--- config.mk ---
export PLATFORM = ihp-sg13g2
export DESIGN_NAME = strhw_adder_pipe
export DESIGN_NICKNAME = d
export VERILOG_FILES = /design/src/rtl/strhw_common_types.sv /design/src/rtl/strhw_adder_seg.sv /design/src/rtl/strhw_adder_pipe.sv
export SDC_FILE = /design/constraint.sdc
export NUM_CORES = 2
export LEC_CHECK = 0
export BUFFER_PORTS_ARGS = -buffer_cell sg13g2_buf_4
export CAP_MARGIN = 20
export CELL_PAD_IN_SITES_DETAIL_PLACEMENT = 0
export CELL_PAD_IN_SITES_GLOBAL_PLACEMENT = 2
export CORE_UTILIZATION = 40
export CTS_CLUSTER_SIZE = 6
export DETAILED_ROUTE_END_ITERATION = 16
export MAX_ROUTING_LAYER = Metal4
export PLACE_DENSITY = 0.87
export SYNTH_ARGS = -nofsm -noshare
export SYNTH_HDL_FRONTEND = slang
export SYNTH_SLANG_ARGS = --single-unit
--- constraint.sdc ---
create_clock -name clk_i -period 6 [get_ports clk_i]
set_clock_uncertainty 0.05 [all_clocks]
set_input_delay 0.9 -clock clk_i [delete_from_list [all_inputs] [get_ports clk_i]]
set_output_delay 0.9 -clock clk_i [all_outputs]
set_load 0.005 [all_outputs]
--- src/rtl/strhw_common_types.sv ---
// Types and constants shared across the Streebog datapath blocks.
package strhw_common_types;

    localparam int STRHW_BLOCK_BITS = 512;

    typedef logic [STRHW_BLOCK_BITS-1:0] uint512;

endpackage

--- src/rtl/strhw_adder_seg.sv ---
// One stage of the carry-segmented adder. The stage word is packed as
// {hi_b, hi_a, lo, carry} so that the empty upper/lower fields vanish cleanly.
module strhw_adder_seg #(
    parameter int SEG  = 256,
    parameter int LO_W = 0,
    parameter int UP_W = 256
) (
    input  logic                          clk_i,
    input  logic                          rst_ni,
    input  logic                          en_i,
    input  logic                          valid_i,
    input  logic [2*(SEG+UP_W)+LO_W:0]    d_i,
    output logic                          valid_o,
    output logic [2*UP_W+LO_W+SEG:0]      q_o
);

    localparam int HI_W  = SEG + UP_W;
    localparam int OUT_W = 2*UP_W + LO_W + SEG + 1;

    logic [HI_W-1:0]       hi_a;
    logic [HI_W-1:0]       hi_b;
    logic [SEG:0]          seg_sum;
    logic [LO_W+SEG-1:0]   lo_new;
    logic [OUT_W-1:0]      nxt;

    assign hi_a = d_i[LO_W+HI_W : LO_W+1];
    assign hi_b = d_i[LO_W+2*HI_W : LO_W+HI_W+1];

    assign seg_sum = {1'b0, hi_a[SEG-1:0]} + {1'b0, hi_b[SEG-1:0]}
                   + {{SEG{1'b0}}, d_i[0]};

    if (LO_W > 0) begin : g_lo
        assign lo_new = {seg_sum[SEG-1:0], d_i[LO_W:1]};
    end else begin : g_no_lo
        assign lo_new = seg_sum[SEG-1:0];
    end

    if (UP_W > 0) begin : g_up
        assign nxt = {hi_b[HI_W-1:SEG], hi_a[HI_W-1:SEG], lo_new, seg_sum[SEG]};
    end else begin : g_no_up
        assign nxt = {lo_new, seg_sum[SEG]};
    end

    // Data only moves with a valid item; bubbles leave it as don't-care.
    always_ff @(posedge clk_i or negedge rst_ni) begin
        if (!rst_ni) begin
            valid_o <= 1'b0;
            q_o     <= '0;
        end else if (en_i) begin
            valid_o <= valid_i;
            if (valid_i) q_o <= nxt;
        end
    end

endmodule

--- src/rtl/strhw_adder_pipe.sv ---
// Pipelined modular adder: (a + b + cin) mod 2^WIDTH over SEGS segment stages,
// valid/ready flow control with per-stage bubble collapsing.
module strhw_adder_pipe
    import strhw_common_types::*;
#(
    parameter int WIDTH = STRHW_BLOCK_BITS,
    parameter int SEGS  = 2
) (
    input  logic             clk_i,
    input  logic             rst_ni,
    input  logic             valid_i,
    output logic             ready_o,
    input  logic [WIDTH-1:0] a_i,
    input  logic [WIDTH-1:0] b_i,
    input  logic             cin_i,
    output logic             valid_o,
    input  logic             ready_i,
    output logic [WIDTH-1:0] sum_o,
    output logic             cout_o
);

    localparam int SEG = WIDTH / ((SEGS < 1) ? 1 : SEGS);

    if (SEGS < 1 || (WIDTH % SEGS) != 0) begin : g_bad_cfg
        $error("strhw_adder_pipe: WIDTH must be a multiple of SEGS >= 1");
    end

    for (genvar k = 0; k < SEGS; k++) begin : g_st
        localparam int LO_W  = k * SEG;
        localparam int UP_W  = WIDTH - (k + 1) * SEG;
        localparam int IN_W  = 2*(SEG + UP_W) + LO_W + 1;
        localparam int OUT_W = 2*UP_W + LO_W + SEG + 1;

        logic [IN_W-1:0]  d;
        logic [OUT_W-1:0] q;
        logic             vin;
        logic             v;
        logic             en;

        if (k == 0) begin : g_head
            assign d   = {b_i, a_i, cin_i};
            assign vin = valid_i;
        end else begin : g_link
            assign d   = g_st[k-1].q;
            assign vin = g_st[k-1].v;
        end

        // A stage may advance when it is empty or the stage after it advances.
        if (k == SEGS - 1) begin : g_tail_en
            assign en = !v || ready_i;
        end else begin : g_mid_en
            assign en = !v || g_st[k+1].en;
        end

        strhw_adder_seg #(
            .SEG  (SEG),
            .LO_W (LO_W),
            .UP_W (UP_W)
        ) u_seg (
            .clk_i   (clk_i),
            .rst_ni  (rst_ni),
            .en_i    (en),
            .valid_i (vin),
            .d_i     (d),
            .valid_o (v),
            .q_o     (q)
        );
    end

    assign ready_o          = g_st[0].en;
    assign valid_o          = g_st[SEGS-1].v;
    assign {sum_o, cout_o}  = g_st[SEGS-1].q;

endmodule

==> results.toml <==
[sta]
rsz0062_at_grt = "false"
slew_violations = 0
max_slew.worst_pin.slew_ns = 0.660
timing.fmax_mhz = 187
timing.slew.headroom = 0.737
setup_violations = 0
layout_setup_ws_ns = 0.642
period_minus_slack_ns = 5.36
fin_crit_sh = 0.893
finalHoldViolCount = 0
final.setup.tns_ns = 0
drv_fanout = 1

[critical_path]
critical_path.most_common_cell = "sg13g2_o21ai_1"
timing.setup.critical_path_class = "in -> reg"
r2r_cells = 22
slowest_delay_ns = 0.43
worst_path_max_delay_cell = "sg13g2_nor4_1"
crit_chain = "buf_4 > o21ai_1 > a21oi_2 > o21ai_1 > a221oi_1 > o21ai_1 > and3_1 > o21ai_1 > nand4_1 > a21oi_2 > a221oi_1 > nor3_1 > o21ai_1 > a21oi_1 > o21ai_1 > a21oi_2 > nor4_1 > o21ai_1 > a21oi_2 > o21ai_1 > a221oi_1 > mux2_1 > nand2_1"
worstPathRequired_ns = 6.28
crit_arrival_ns = 5.64
cp_endpoint_kind = "flip-flop"
critPathLaunchType = "input port"
path_max_fanout = 3

[route]
antenna_left = 0
routed-via-count = 85800
first_iter_violations = 5551
drt_pass1_iterations = 5
vias_per_cell = 6.65
drcViolationCount = 0
post_drt_wl_per_cell_um = 39.5
detail_route.wirelength_mm = 509

[pwr]
power.density_nw_per_um2 = 178
worst_ir_drop_vdd_mv = 5.77
p_leak_nw = 15100

[die]
start_util = 0.403
ioPinCount = 1544
chipWidth_um = 682
n_tap_cell = 0
rows = 170
core_region_area_um2 = 415000
die_height_um = 682
fp.dieArea_um2 = 465000

[grt]
grt_max_degree = 17
initial_antenna_violation_count = 5
grt_pass1_vias = 86000
globalRouteTotalUtil = 0.185
overflow = 0
grt_pass1_wl_mm = 712

[cells_and_area]
finalNetCount = 13900
area_growth_pct = 15.9
fraction_of_layout_cells_with_a_size_suffix_above_1 = 0.144

[clock_tree]
post_cts_setup_buffers = 0
clkSlewWorstSetupHoldPaths_ns = 0.02
ctsResizeCount = 0
clock_tree.htree_level_count = 5
cts_buffer_depth = 4
cts-buffers-inserted = 263
post_cts_hold_buffer_count = 0
clk-insertion-delay-late_ns = 0.47
root_buf_cell = "sg13g2_buf_16"
cts_num_sinks = 1284
cts_tree = "done"

[synthesis]
synth_seq_area_share = 0.375
synth.avg_cell_area_um2 = 13.9
flip_flop_and_latch_count_after_synthesis = 1284
syn-cell-area_um2 = 168000
yosysWarnings = 1
synth.lib_cells_used.distinct = 36
syn_nets = 13100
synthesis.instances = 12100

[outcome]
violations_in_the_final_reports = "max-fanout violations"
status = "finished with violations"

[placed_design]
preCtsSetupSlack_ns = 0.252
io_buffers = 1543
post-dp-hpwl_mm = 439
gp_routability_congestion = 0.823

[worst_hold_path]
timing.hold.worst_path_depth = 2
holdCritPathClass = "reg -> reg"

[flow_run]
timing.max_cap.violations = 0
[flip-flops by register name, indices dropped and copies added, names as in the netlist]
| name | cells |
|---|---|
| g_st.u_seg.q_o | 1282 |
| g_st.u_seg.valid_o | 2 |
[power breakdown]
part	switching, W	internal [W]	total (W)
Combinational	0.00476	0.00408	0.00884
Sequential	0.00151	0.0145	0.0160
Clock	0.00305	0.00660	0.00967
[area by class of cell]
cell class / count / area [um^2]
antenna: 5 / 27.2
timing repair buffer: 2184 / 27100
clock buffer: 273 / 12400
fill: 24800 / 221000
sequential: 1284 / 62900
multi-input combinational: 8592 / 88700
inverter: 560 / 3050
[logic make-up (layout without fill, tap and decap cells)]
group                     Yosys count  count (layout)  share of synthesized area
AOI/OAI and AO/OA                3134            3134                      0.181
buffers and inverters            2213            3017                     0.0948
DFF                              1284            1284                      0.375
other                               0               5                          0
muxes                             628             628                     0.0680
and+or+nand+nor                  3782            3782                      0.189
xor gates and xnor gates         1048            1048                     0.0908
[metrics by stage]
step | instances | instance area, um^2 | power, W | hold WS (ns) | utilization
global placement | 12600 | 182000 | 0.0247 | 0.221 | 0.437
global route | 12900 | 194000 | 0.0359 | 0.217 | 0.467
floorplan | 12100 | 168000 | 0.0204 | 0.212 | -
CTS | 12900 | 194000 | 0.0345 | 0.190 | 0.467
finish | 12900 | 194000 | 0.0345 | 0.229 | 0.467
detailed placement | 12600 | 182000 | 0.0248 | 0.226 | 0.437
[synthesized netlist by cell type, drive strengths merged]
master | instances | area, um^2
a21o | 277 | 3520
a21oi | 933 | 8560
a221oi | 134 | 1950
a22oi | 73 | 792
and2 | 249 | 2260
and3 | 97 | 1230
and4 | 20 | 290
buf | 1653 | 12800
dfrbpq | 1284 | 62900
inv | 560 | 3050
mux2 | 628 | 11400
nand2 | 1351 | 9830
nand2b | 185 | 1680
nand3 | 442 | 4010
nand3b | 41 | 521
nand4 | 57 | 621
nor2 | 708 | 5150
nor2b | 128 | 1160
nor3 | 163 | 1500
nor4 | 76 | 871
o21ai | 1717 | 15600
or2 | 217 | 1970
or3 | 28 | 356
or4 | 20 | 290
xnor2 | 517 | 7500
xor2 | 531 | 7710
[layout by cell type, fill, tap and decap left out, types with 7 or more instances in the layout]
| cell | synthesis | routed |
|---|---|---|
| sg13g2_o21ai_1 | 1717 | 1717 |
| sg13g2_buf_4 | 41 | 1544 |
| sg13g2_nand2_1 | 1344 | 1344 |
| sg13g2_dfrbpq_1 | 1284 | 1284 |
| sg13g2_a21oi_1 | 915 | 915 |
| sg13g2_nor2_1 | 706 | 706 |
| sg13g2_buf_1 | 1392 | 634 |
| sg13g2_mux2_1 | 628 | 628 |
| sg13g2_inv_1 | 560 | 560 |
| sg13g2_xor2_1 | 531 | 531 |
| sg13g2_xnor2_1 | 517 | 517 |
| sg13g2_nand3_1 | 442 | 442 |
| sg13g2_a21o_1 | 277 | 277 |
| sg13g2_buf_16 | 0 | 273 |
| sg13g2_and2_1 | 249 | 249 |
| sg13g2_or2_1 | 217 | 217 |
| sg13g2_nand2b_1 | 184 | 184 |
| sg13g2_nor3_1 | 160 | 160 |
| sg13g2_a221oi_1 | 134 | 134 |
| sg13g2_nor2b_1 | 127 | 127 |
| sg13g2_and3_1 | 97 | 97 |
| sg13g2_a22oi_1 | 73 | 73 |
| sg13g2_nor4_1 | 72 | 72 |
| sg13g2_nand4_1 | 57 | 57 |
| sg13g2_nand3b_1 | 41 | 41 |
| sg13g2_or3_1 | 28 | 28 |
| sg13g2_or4_1 | 20 | 20 |
| sg13g2_and4_1 | 20 | 20 |
| sg13g2_a21oi_2 | 18 | 18 |
| sg13g2_nand2_2 | 7 | 7 |
[worst max-delay path: cells and delay by family]
family,cells,cell delay (ns)
AO/OA/AOI/OAI,16,3.36
buffers and inverters,1,0.06
multiplexers,1,0.21
AND/OR/NAND/NOR,5,1.07
[metal layers]
| metal | track usage | wire length (um) | vias to the layer above |
|---|---|---|---|
| Metal1 | - | - | 42500 |
| Metal2 | 0.300 | 240000 | 41000 |
| Metal3 | 0.237 | 248000 | 2294 |
| Metal4 | 0.00508 | 20900 | 0 |
| Metal5 | - | 0 | - |
[final timing paths]
path	endpoint	from	slack (ns)
max	g_st[0].u_seg.q_o[253]	b_i[0]	0.64
min	g_st[0].u_seg.q_o[60]	g_st[0].u_seg.q_o[60]	0.23
max reg2reg	g_st[1].u_seg.q_o[0]	g_st[0].u_seg.q_o[0]	0.92
min reg2reg	g_st[0].u_seg.q_o[60]	g_st[0].u_seg.q_o[60]	0.23
max in group asynchronous	g_st[0].u_seg.q_o[272]	rst_ni	3.54
min in group asynchronous	g_st[0].u_seg.q_o[474]	rst_ni	0.89
Power figures use the tool's default switching activity.
